## config.mk

```make
export PLATFORM = asap7
export DESIGN_NAME = beep_note_seq
export DESIGN_NICKNAME = d
export VERILOG_FILES = /design/src/rtl/beep_note_seq.sv
export SDC_FILE = /design/constraint.sdc
export NUM_CORES = 1
export LEC_CHECK = 0
export BUFFER_PORTS_ARGS = -buffer_cell BUFx2_ASAP7_75t_R
export CORE_ASPECT_RATIO = 0.7
export CORE_UTILIZATION = 50
export CORNER = TC
export CTS_CLUSTER_SIZE = 10
export DETAILED_ROUTE_END_ITERATION = 8
export GPL_TIMING_DRIVEN = 0
export MAX_ROUTING_LAYER = M5
export PLACE_DENSITY = 0.73
export SYNTH_ARGS = -nofsm -noshare
export SYNTH_HDL_FRONTEND = slang
export SYNTH_SLANG_ARGS = --single-unit
```

## constraint.sdc

```tcl
# times in ps, capacitances in fF
create_clock -name clk -period 680 [get_ports clk]
set_input_delay 136 -clock clk [delete_from_list [all_inputs] [get_ports clk]]
set_output_delay 136 -clock clk [all_outputs]
set_load 3 [all_outputs]
```

## src/rtl/beep_note_seq.sv

```systemverilog
// Melody sequencer: walks a note ROM, maps pitch codes to PWM reload/compare values and
// gates the PWM enable for each note's duration, leaving a short articulation gap at the end.
module beep_note_seq #(
    parameter int unsigned CLK_FREQ    = 50_000_000,
    parameter int unsigned BEAT_CYCLES = 6_250_000,
    parameter int unsigned GAP_CYCLES  = 500_000,
    parameter int unsigned ADDR_W      = 8
) (
    input  logic              clk,
    input  logic              rst,
    input  logic              start,
    input  logic              stop,
    input  logic              loop,
    output logic [ADDR_W-1:0] rom_addr,
    input  logic [7:0]        rom_data,
    output logic              busy,
    output logic              done,
    output logic              cnt_en,
    output logic [31:0]       counter_arr,
    output logic [31:0]       counter_ccr
);

    typedef enum logic [1:0] {StIdle, StFetch, StDecode, StPlay} state_e;

    localparam logic [ADDR_W-1:0] AddrOne = {{(ADDR_W-1){1'b0}}, 1'b1};

    state_e            state_q, state_d;
    logic [ADDR_W-1:0] rom_addr_q, rom_addr_d;
    logic [31:0]       note_cnt_q, note_cnt_d;
    logic [31:0]       arr_q, arr_d;
    logic [31:0]       ccr_q, ccr_d;
    logic              busy_q, busy_d;
    logic              done_q, done_d;
    logic              cnt_en_q, cnt_en_d;

    logic [2:0]  dur_code;
    logic [4:0]  pitch_code;
    logic        pitched;
    logic [31:0] tone_arr;

    function automatic logic [31:0] period_m1(input int unsigned freq);
        return CLK_FREQ / freq - 32'd1;
    endfunction

    // Each branch folds to a constant at elaboration, so no divider is built.
    function automatic logic [31:0] tone_period(input logic [4:0] p);
        case (p)
            5'd1:    return period_m1(262);
            5'd2:    return period_m1(294);
            5'd3:    return period_m1(330);
            5'd4:    return period_m1(349);
            5'd5:    return period_m1(392);
            5'd6:    return period_m1(440);
            5'd7:    return period_m1(494);
            5'd8:    return period_m1(523);
            5'd9:    return period_m1(587);
            5'd10:   return period_m1(659);
            5'd11:   return period_m1(698);
            5'd12:   return period_m1(784);
            5'd13:   return period_m1(880);
            5'd14:   return period_m1(988);
            5'd15:   return period_m1(1047);
            5'd16:   return period_m1(1175);
            5'd17:   return period_m1(1319);
            5'd18:   return period_m1(1397);
            5'd19:   return period_m1(1568);
            5'd20:   return period_m1(1760);
            5'd21:   return period_m1(1976);
            default: return 32'd0;
        endcase
    endfunction

    always_comb begin
        dur_code   = rom_data[7:5];
        pitch_code = rom_data[4:0];
        pitched    = (pitch_code != 5'd0) && (pitch_code <= 5'd21);
        tone_arr   = tone_period(pitch_code);

        state_d    = state_q;
        rom_addr_d = rom_addr_q;
        note_cnt_d = note_cnt_q;
        arr_d      = arr_q;
        ccr_d      = ccr_q;
        busy_d     = busy_q;
        done_d     = 1'b0;
        cnt_en_d   = cnt_en_q;

        if (stop) begin
            state_d    = StIdle;
            rom_addr_d = '0;
            arr_d      = '0;
            ccr_d      = '0;
            busy_d     = 1'b0;
            cnt_en_d   = 1'b0;
        end else begin
            unique case (state_q)
                StIdle: begin
                    if (start) begin
                        state_d    = StFetch;
                        rom_addr_d = '0;
                        busy_d     = 1'b1;
                    end
                end
                StFetch: state_d = StDecode;
                StDecode: begin
                    // A zero duration code marks the end of the song.
                    if (dur_code == 3'd0) begin
                        rom_addr_d = '0;
                        if (loop) begin
                            state_d = StFetch;
                        end else begin
                            state_d = StIdle;
                            busy_d  = 1'b0;
                            done_d  = 1'b1;
                        end
                    end else begin
                        state_d    = StPlay;
                        note_cnt_d = 32'(dur_code) * BEAT_CYCLES - 32'd1;
                        arr_d      = pitched ? tone_arr : 32'd0;
                        ccr_d      = pitched ? (tone_arr >> 1) : 32'd0;
                        cnt_en_d   = pitched;
                    end
                end
                StPlay: begin
                    if (note_cnt_q == 32'd0) begin
                        state_d    = StFetch;
                        rom_addr_d = rom_addr_q + AddrOne;
                        cnt_en_d   = 1'b0;
                    end else begin
                        note_cnt_d = note_cnt_q - 32'd1;
                        // Enable drops once only GAP_CYCLES play cycles remain.
                        cnt_en_d   = cnt_en_q && (note_cnt_q > GAP_CYCLES);
                    end
                end
                default: state_d = StIdle;
            endcase
        end
    end

    always_ff @(posedge clk or posedge rst) begin
        if (rst) begin
            state_q    <= StIdle;
            rom_addr_q <= '0;
            note_cnt_q <= '0;
            arr_q      <= '0;
            ccr_q      <= '0;
            busy_q     <= 1'b0;
            done_q     <= 1'b0;
            cnt_en_q   <= 1'b0;
        end else begin
            state_q    <= state_d;
            rom_addr_q <= rom_addr_d;
            note_cnt_q <= note_cnt_d;
            arr_q      <= arr_d;
            ccr_q      <= ccr_d;
            busy_q     <= busy_d;
            done_q     <= done_d;
            cnt_en_q   <= cnt_en_d;
        end
    end

    assign rom_addr    = rom_addr_q;
    assign busy        = busy_q;
    assign done        = done_q;
    assign cnt_en      = cnt_en_q;
    assign counter_arr = arr_q;
    assign counter_ccr = ccr_q;

endmodule

```

# Word-level counts from Yosys, hierarchy flattened
# Memory sizes are Yosys's and may differ from the RTL's.
# Index checks and enable logic that the tools add are counted.
[totals]
ff_bits = 109
romBits = 576
input_bits = 13
output_inout_bits = 75
wordCells = 79
memories = 1
[mem_list]
columns = ["name", "words", "word_bits", "rd", "rd_clocked_by_memory_dff", "write_ports", "line", "rtl"]
rows = [
  ["(name not given)", 32, 18, 1, 0, 0, "47", "case (p)"],
]
[op_classes]
addsub = 3
mul = 1
order_cmp = 2
n_eq_ne = 11
n_mux = 35
bitwise = 1
n_reduce_logical = 17
[ops]
columns = ["op", "n"]
rows = [
  ["two-way mux 32 bit", 9],
  ["one-hot mux 32 bit (2 select lines)", 1],
  ["greater-than comparator 32 x 19 -> 1 bit (second input constant)", 1],
  ["logical NOT 32 bit", 1],
  ["two-way mux 8 bit", 4],
  ["subtractor 32 x 1 -> 32 bit (second input constant)", 1],
  ["two-way mux 31 bit", 1],
  ["subtractor 26 x 1 -> 27 bit (second input constant)", 1],
  ["one-hot mux 8 bit (3 select lines)", 1],
  ["multiplier 3 x 19 -> 22 bit (second input constant)", 1],
  ["inequality test 3 bit (second input constant)", 5],
  ["two-way mux 1 bit", 12],
  ["AND reduction 4 bit", 3],
  ["adder 8 x 1 -> 8 bit (second input constant)", 1],
  ["two-way mux 2 bit", 4],
  ["one-hot mux 2 bit (4 select lines)", 1],
  ["inequality test 2 bit (second input constant)", 3],
  ["AND reduction 2 bit", 3],
  ["nonzero test 3 bit", 2],
  ["<= comparator 5 bit (second input constant)", 1],
  ["nonzero test 5 bit", 1],
  ["equality test 2 bit (second input constant)", 2],
  ["one-hot mux 1 bit (2 select lines)", 2],
  ["nonzero test 2 bit", 2],
  ["6 further kinds", 7],
]

# Depth between registers and ports, before layout
# Gate-level depths: netlist of run 1.
[depth]
depth_word = 6
depth_mapped = 9
ltp_nobuf = 6

# Worst setup path before layout of run 1
# Ideal clock, no wire load.
[synth_path]
path_type = "in2reg"
start = "input rom_data[7]"
end = "register note_cnt_q[23]"
setup_time_ps = 28.6
arrival_ps = 367.7
required_time_ps = 651.4
path_slack_ps = 283.8
stages = 8
n_path_buf = 3
cell_sequence = "BUFx6f OR3x2 OA211x2 OA31x2 BUFx3 BUFx3 OA21x2 OAI21x1"
[synth_via]
elab_chain_cells = 4
word_cells_on_any_way = 7
classes_between = "1 x add/sub; 1 x mul; 1 x eq/ne; 2 x mux; 2 x reduce/logical"
[synth_rtl]
columns = ["item", "line", "rtl"]
rows = [
  ["from (decl)", "15", "input logic [7:0] rom_data,"],
  ["multiplier 3 x 19 -> 22 bit", "118", "note_cnt_d = 32'(dur_code) * BEAT_CYCLES - 32'd1;"],
  ["subtractor 26 x 1 -> 27 bit", "118", ""],
  ["two-way mux 32 bit", "107", "if (dur_code == 3'd0) begin"],
  ["one-hot mux 32 bit (2 select lines)", "96", "unique case (state_q)"],
  ["to (signal assigned)", "153", "note_cnt_q <= note_cnt_d;"],
  ["to (decl)", "29", "logic [31:0] note_cnt_q, note_cnt_d;"],
]
# Several ways; a longest one is shown, not always the timed one. The select of a mux whose other input is x is not followed.
# A chain may end at the register's enable or synchronous reset.

# Worst setup path after layout of run 1
# Same ends and word-level chain as after synthesis.

==> flow_summary.toml, run 1 <==
[pwr]
p_leak_nw = 62.5
peakVddDrop_uv = 1260
power_density_nw_per_um2 = 3990

[yosys]
postSynthAreaPerCell_um2 = 0.128
synth_area_leaders = "DFFASRHQNx1, BUFx2, AO21x1"
yosys_warnings = 1
yosysUniqueCellTypes = 41
synthCells = 539
ys_async_sr_fraction_pct = 100
synth_comb_area_leader = "compound AO/OA/AOI/OAI gates"
ys_seq_area_share_pct = 34.6
yosys.area.top_type = "DFFASRHQNx1"
synth_common_cells = "BUFx2, DFFASRHQNx1, INVx1"
netlist_area_um2 = 68.9
synthXorXnorAreaFrac_pct = 3.05
synth_compound_area_share_pct = 28.8
yosysMostFrequentCell = "BUFx2"
yosys.area_share.simple_pct = 20.6
synth_seq_cells = 63
synth_ff_type = "DFFASRHQNx1"
synthAdderAreaFrac_pct = 0.190
synth_top_area_share_pct = 34.6

[clock_tree]
cts-htree-levels = 3
cts_tree = "done"
clock_latency_ps = 62
clock_sinks = 63
clk_pin_slew_worst_paths_ps = 20
cts.path.max_buffers = 2
cts_root_buffer = "BUFx4"
cts_setup_buffers = 0
cts_buffers = 9
cts.repair.resized = 0
cts_hold_buf = 0

[sta]
min_period_over_period_pct = 53.3
rsz0062_at_grt = "false"
fin_setup_tns_ps = 0
slew_headroom_pct = 72.6
max_freq_ghz = 2.76
hold_violations = 0
finClkSkew_ps = 4.37
worst_slew_pin_slew_ps = 87.7
period_needed_ps = 363
finalSetupViolCount = 0
slew_violations = 0

[grt]
grtUsageTotal_pct = 13.3
grt_pass1_vias = 4959
grt_start_max_net_pins = 32
overflow = 0
grt_pass1_wl_mm = 2.50

[finish]
area_growth_pct = 17.7
num-nets-final = 708
utilization_pct = 59.7
n_antenna_cell = 0
drive_gt1_share_pct = 34.7

[placement]
gp_congestion = 0.679
io_buffers = 53
dpl.hpwl_mm = 1.19

[run]
maxCapViolCount = 0

[detailed_routing]
wl_mm = 1.59
wl_per_cell_um = 2.06
route.vias.total = 5790
drc = 0
drtAntennaViolNets = 0
dr.pass1.iters = 4
avgViaCountPerCell = 7.50
drtIter0Drc = 196

[floorplan]
die_area_um2 = 190
die_x_um = 16.0
placementRows = 36
floorplan.initialDensity_pct = 50.7
die_y_um = 11.8
core_um2 = 136
ios = 88

[min_path]
min_path_type = "reg -> reg"

[worst_setup_path]
worst-path-max-fanout = 10
endpoint_kind = "register"
cp_data_required_time_ps = 722
critPathArrivalTime_ps = 405
startpoint_type = "primary input"
critical_path_class = "in -> reg"

[outcome]
outcome = "finished clean"
-- worst max-delay path: stages --
cell	delay, ps
BUFx6f	17
OR3x2	46
OA211x2	42
OA31x2	42
BUFx3	36
BUFx3	40
OA21x2	26
OAI21x1	11
-- cell families after synthesis --
| kind of cell | Yosys count |
|---|---|
| compound gates | 176 |
| xor+xnor | 13 |
| fa+ha+maj | 1 |
| buf+inv | 135 |
| flops | 63 |
| other cells | 2 |
| simple gates | 149 |
-- registers in the layout, indices dropped and copies added (netlist names) --
register     cells
rom_addr         8
busy             1
note_cnt_q      32
done             1
counter_arr      2
cnt_en           1
counter_ccr     16
state_q          2
-- final cells by class --
class	count	area, µm²
clock buffer	14	1.52
tap	72	2.10
clock inverter	2	0.160
inverter	52	2.29
multi-input combinational	339	36.3
tie	92	4.02
fill	720	54.8
buffer	83	6.40
sequential	63	23.9
timing repair buffer	55	4.51
-- per-stage QoR --
stage          total power, mW  std cells  area, µm²  setup slack (ps)  hold WS, ps
2_1_floorplan            0.222        629       72.9               284         54.8
4_1_cts                  0.323        772       81.2               324         56.6
6_report                 0.324        772       81.2               317         56.7
5_1_grt                  0.335        772       81.2               317         57.8
3_3_place_gp             0.242        754       78.8               254         56.6
3_5_place_dp             0.245        756       79.5               254         57.1
-- metal layers --
metal,GRT usage (%),wire (µm),vias to the layer above
M5,2.68,55,0
M3,18.0,696,526
M6,-,0,0
M2,27.1,641,3088
M7,-,0,-
M1,-,-,2098
M4,2.37,200,78
-- where the power goes --
part	switching, mW	internal (mW)
combinational	0.0659	0.0516
sequential	0.0242	0.103
clock	0.0395	0.0403
total	0.130	0.194
-- final timing paths --
path	startpoint	end	slack, ps	depth (start not counted)
worst max-delay path	rom_data[7]	note_cnt_q[23]	317	8
worst min-delay path	counter_ccr[10]	counter_ccr[10]	57	1
worst max register to register	note_cnt_q[1]	note_cnt_q[30]	337	6
worst min register to register	counter_ccr[10]	counter_ccr[10]	57	1
max in group asynchronous	rst	note_cnt_q[3]	533	3
min in group asynchronous	rst	counter_ccr[3]	77	2
-- cell usage in the layout, fill, tap and decap left out, types with 10 or more instances in the layout --
cell type	count
AO32x1	10
INVx1	51
OA21x2	29
TIEHIx1	63
AND2x2	17
NOR2x1	14
NAND2x1	24
OAI22x1	15
AOI21x1	13
AND4x1	21
TIELOx1	29
OA211x2	11
AND3x1	33
DFFASRHQNx1	63
OAI21x1	26
AO21x1	50
BUFx2	131
(Power assumes the default switching activity.)
==> run 2: changes to the inputs <==
--- a/config.mk
+++ b/config.mk
@@ -13,7 +13,7 @@
 export DETAILED_ROUTE_END_ITERATION = 8
 export GPL_TIMING_DRIVEN = 0
 export MAX_ROUTING_LAYER = M5
-export PLACE_DENSITY = 0.73
+export PLACE_DENSITY = 0.76
 export SYNTH_ARGS = -nofsm -noshare
 export SYNTH_HDL_FRONTEND = slang
 export SYNTH_SLANG_ARGS = --single-unit
==> constraint.sdc (replaced) <==
# times in ps, capacitances in fF
create_clock -name clk -period 329 [get_ports clk]
set_input_delay 65.8 -clock clk [delete_from_list [all_inputs] [get_ports clk]]
set_output_delay 65.8 -clock clk [all_outputs]
set_load 3 [all_outputs]
==> run 2 against run 1 <==
Compared with the run above: register-to-register slack worse by 330 ps; global-route usage up 0.12 points; worst hold slack worse by 43 ps; largest cell class unchanged; cell count up 1.6%; power up 120%; critical endpoint is now rom_addr[6]; non-clock buffer count up 12; sequential power up 100%; routed wire length up 0.25%; largest power group unchanged; die area unchanged; sequential share of layout area down 0.50 points.
==> flow_summary.toml, run 2 (synthesis gave the netlist of run 1 again) <==
[grt]
busiest_layer = "M2"
use_m2_pct = 26.4
overflow = 0
grt_pass1_vias = 5051
grt_start_max_net_pins = 31
grtUsageTotal_pct = 13.4
grt_pass1_wl_mm = 2.51
m3_usage_pct = 18.1
grt_util_m4_pct = 3.09

[floorplan]
ios = 88
die_y_um = 11.8
floorplan.initialDensity_pct = 50.7
placementRows = 36
core_um2 = 136
die_area_um2 = 190
die_x_um = 16.0

[sta]
finClkSkew_ps = 3.90
hold-worst-slack_ps = 13.6
slew_headroom_pct = 72.0
rsz0062_at_grt = "true"
period_needed_ps = 326
fin_setup_tns_ps = 0
worst_slew_pin_slew_ps = 89.7
max_freq_ghz = 3.07
min_period_over_period_pct = 99.1
worst_slack_ps = 2.83
finalSetupViolCount = 0
slew_violations = 0
hold_violations = 0

[finish]
fin_area_um2 = 82.6
fill_cells = 724
area_growth_pct = 19.8
layout_commonest_cell = "BUFx2"
largest_reg_flops = 32
n_antenna_cell = 0
drive_gt1_share_pct = 36.2
final_cell_mix = "BUFx2, DFFASRHQNx1, TIEHIx1, INVx1, AO21x1"
top_register = "note_cnt_q"
num-nets-final = 720

[pwr]
p_total_mw = 0.698
peakVddDrop_uv = 3450
p_leak_nw = 65.1
power_density_nw_per_um2 = 8450

[worst_setup_path]
worst-path-max-fanout = 10
startpoint_type = "register"
endpoint_kind = "register"
slowest_delay_ps = 79
worstPathCellList = "AND4x1, NAND3x1, OR5x1, AO21x1, BUFx6f, OAI21x1, AND3x2"
crit_start = "note_cnt_q[18]"
cp_data_required_time_ps = 376
critPathArrivalTime_ps = 373
r2r-start = "note_cnt_q[18]"
critical_path_class = "reg -> reg"
slowest_stage = "DFFASRHQNx1"

[clock_tree]
cts.path.max_buffers = 2
clk_pin_slew_worst_paths_ps = 22
cts_root_buffer = "BUFx4"
cts-htree-levels = 3
clock_sinks = 63
cts_buffers = 9
clock_latency_ps = 64
cts_tree = "done"
cts_hold_buf = 0

[detailed_routing]
wl_m2_um = 620
drtIter0Drc = 126
dr.pass1.iters = 4
drc = 0
drtAntennaViolNets = 0
wl_mm = 1.60
avgViaCountPerCell = 7.30
route.vias.total = 5725
wl_m3_um = 699
wl_per_cell_um = 2.04
m4_length_um = 220

[outcome]
outcome = "finished clean"

[placement]
io_buffers = 53
pre_cts_slack_ps = -27.4
placed_area_um2 = 79.4
dpl.hpwl_mm = 1.18
gp_congestion = 0.665

[run]
maxCapViolCount = 0

[min_path]
min_path_type = "in -> async"
[run 2: changes by cell type in the layout (fill, tap and decap cells not counted), moves of 2 or more]
cell,previous run,this run
AND3x1,33,31
BUFx10,1,3
BUFx2,131,128
BUFx3,4,15
BUFx4f,0,2
INVx4,1,3
[run 2: per-stage QoR]
step	cells	util, %
final	784	60.7
after global routing	784	60.7
after CTS	773	60.0
after detailed placement	756	58.4
after global placement	754	58.0
after floorplan	629	-
[run 2: final timing paths]
path,endpoint,slack (ps),depth (start not counted)
worst max-delay path,rom_addr[6],3,7
worst min-delay path,counter_ccr[3],14,2
worst max register to register,rom_addr[6],3,7
worst min register to register,counter_ccr[15],56,1
max in group asynchronous,note_cnt_q[21],242,3
min in group clk,done,27,3
[run 2: power breakdown]
part / switching (mW) / internal, mW
clock network: 0.0888 / 0.0941
registers: 0.0463 / 0.212
logic: 0.141 / 0.116
total: 0.276 / 0.422
[run 2: timing repair]
item,in CTS,in global routing
setup endpoints to repair,12,22
pin swaps,0,3
setup buffers,1,11
gates resized for setup,6,1
endpoints found under the hold margin,0,0
[run 2: area by class of cell]
cell class	count	area, µm²	share of cell area [%]
tie cells	92	4.02	4.87
well taps	72	2.10	2.54
clock inverters	3	0.262	0.318
clock buffers	13	1.60	1.94
plain buffers	83	6.47	7.84
repair buffers	67	5.50	6.66
flip-flops and latches	63	23.9	28.9
inverters	52	2.29	2.77
multi-input cells	339	36.5	44.1
[run 2: metal layers]
| metal | share of wire (%) | up-vias |
|---|---|---|
| M7 | 0 | - |
| M6 | 0 | 0 |
| M5 | 3.6 | 0 |
| M4 | 14 | 69 |
| M3 | 44 | 504 |
| M2 | 39 | 3030 |
| M1 | - | 2122 |
[run 2: worst max-delay path, delay by kind of cell (launching register included)]
family	cells	cell delay, ps
flops	1	79
compound gates	2	43
simple gates	4	160
buf+inv	1	23
==> run 3: changes to the inputs <==
--- a/config.mk
+++ b/config.mk
@@ -11,7 +11,6 @@
 export CORNER = TC
 export CTS_CLUSTER_SIZE = 10
 export DETAILED_ROUTE_END_ITERATION = 8
-export GPL_TIMING_DRIVEN = 0
 export MAX_ROUTING_LAYER = M5
 export PLACE_DENSITY = 0.76
 export SYNTH_ARGS = -nofsm -noshare
==> run 3 against run 2 <==
Compared with the run above: highest routed layer unchanged; global-route usage fell by 0.57 points; clock power barely moved; flip-flop and latch count did not move; via count fell by 4.1%; clock skew rose by 0.069 ps; largest power group is now combinational cells; fmax rose by 2.6%; worst setup slack improved by 8.4 ps.
==> flow_summary.toml, run 3 (synthesis gave the netlist of run 1 again) <==
[clock_tree]
cts_tree = "done"
cts_buffers = 9
cts_setup_buffers = 0
clock_latency_ps = 63
cts_root_buffer = "BUFx4"
cts-htree-levels = 3
clock_sinks = 63
cts.path.max_buffers = 2
clk_pin_slew_worst_paths_ps = 23

[sta]
max_freq_ghz = 3.15
finClkSkew_ps = 3.97
hold_violations = 0
hold-worst-slack_ps = 19.9
slew_violations = 0
fin_setup_tns_ps = 0
finalSetupViolCount = 0
min_period_over_period_pct = 96.6
period_needed_ps = 318
rsz0062_at_grt = "false"
slew_headroom_pct = 70.3
worst_slew_pin_slew_ps = 95.0

[floorplan]
placementRows = 36
floorplan.initialDensity_pct = 50.7
die_y_um = 11.8
ios = 88
die_x_um = 16.0
core_um2 = 136
die_area_um2 = 190

[outcome]
outcome = "finished clean"

[finish]
drive_gt1_share_pct = 32.1
area_growth_pct = 15.6
largest_reg_flops = 32
num-nets-final = 680
top_register = "note_cnt_q"
n_antenna_cell = 0
final_cell_mix = "DFFASRHQNx1, TIEHIx1, BUFx2, INVx1, AO21x1"

[detailed_routing]
drc = 0
wl_per_cell_um = 2.06
drtAntennaViolNets = 0
drtIter0Drc = 166
avgViaCountPerCell = 7.38
wl_mm = 1.53
dr.pass1.iters = 4
route.vias.total = 5491

[min_path]
min_path_type = "in -> async"

[run]
maxCapViolCount = 0

[pwr]
p_leak_nw = 60.3
power_density_nw_per_um2 = 8900
peakVddDrop_uv = 2850

[worst_setup_path]
critPathArrivalTime_ps = 364
critical_path_class = "reg -> reg"
slowest_delay_ps = 71
cpMostUsedCell = "AND2x2"
rr_worst_depth = 7
crit_start = "note_cnt_q[4]"
r2r_slack_ps = 11
r2r-start = "note_cnt_q[4]"
slowest_stage = "DFFASRHQNx1"
cp_data_required_time_ps = 375
worst-path-max-fanout = 7
endpoint_kind = "register"
r2r_end = "rom_addr[7]"
worstPathCellList = "AND5x2, BUFx3, AND2x2, AND4x1, AND3x1, XNOR2x2, AND2x2"
startpoint_type = "register"

[grt]
grt_start_max_net_pins = 44
overflow = 0
grt_pass1_wl_mm = 2.45
grtUsageTotal_pct = 12.9
grt_pass1_vias = 4974

[placement]
gp_congestion = 0.606
io_buffers = 58
dpl.hpwl_mm = 1.16
==> run 3: critical path: cells and delay by family, from the launching register on <==
family        cells  cell delay (ps)
xor+xnor          1               24
buf+inv           1               28
flops             1               71
simple gates      5              177
==> run 3: worst max-delay path by stage <==
stage | slack [ps] | depth (start not counted) | endpoint
5_1_grt | 5 | 7 | rom_addr[7]
2_1_floorplan | 3 | 8 | note_cnt_q[23]
3_3_place_gp | 10 | 7 | rom_addr[6]
3_5_place_dp | 3 | 7 | rom_addr[6]
4_1_cts | 4 | 6 | rom_addr[6]
6_report | 11 | 7 | rom_addr[7]
==> run 3: final cells by class <==
class	instances	area [µm²]
fillers	747	56.3
multi-input cells	339	36.3
flip-flops and latches	63	23.9
repair buffers	110	9.13
tie cells	92	4.02
inverters	52	2.29
well taps	72	2.10
clock buffers	13	1.68
clock inverters	3	0.262
==> run 3: through the flow <==
step / cells / total power [mW] / cell area, µm² / utilization [%] / setup WS, ps
5_1_grt: 744 / 0.732 / 79.7 / 58.6 / 4.86
3_5_place_dp: 728 / 0.525 / 77.7 / 57.2 / 3.36
2_1_floorplan: 629 / 0.458 / 72.9 / - / 2.96
3_3_place_gp: 728 / 0.521 / 77.7 / 57.2 / 9.55
6_report: 744 / 0.709 / 79.7 / 58.6 / 11.2
4_1_cts: 744 / 0.709 / 79.7 / 58.6 / 4.08
==> run 3: power by group <==
part | switching [mW] | internal (mW) | total [mW]
logic | 0.162 | 0.123 | 0.285
clock network | 0.0870 | 0.0987 | 0.186
registers | 0.0263 | 0.212 | 0.238
==> run 3: timing repair <==
item	4_1_cts	5_1_grt
resized for setup	0	1
hold buffers	0	0
setup endpoints to repair	0	4
==> run 3: routing by layer <==
metal	vias to the layer above	part of all wire [%]	routed length (µm)	global-route usage [%]
M2	2956	39	597	24.4
M6	0	0	0	-
M4	56	12	187	3.40
M3	437	45	692	17.9
M7	-	0	0	-
M5	0	3.5	53	2.70
M1	2042	-	-	-
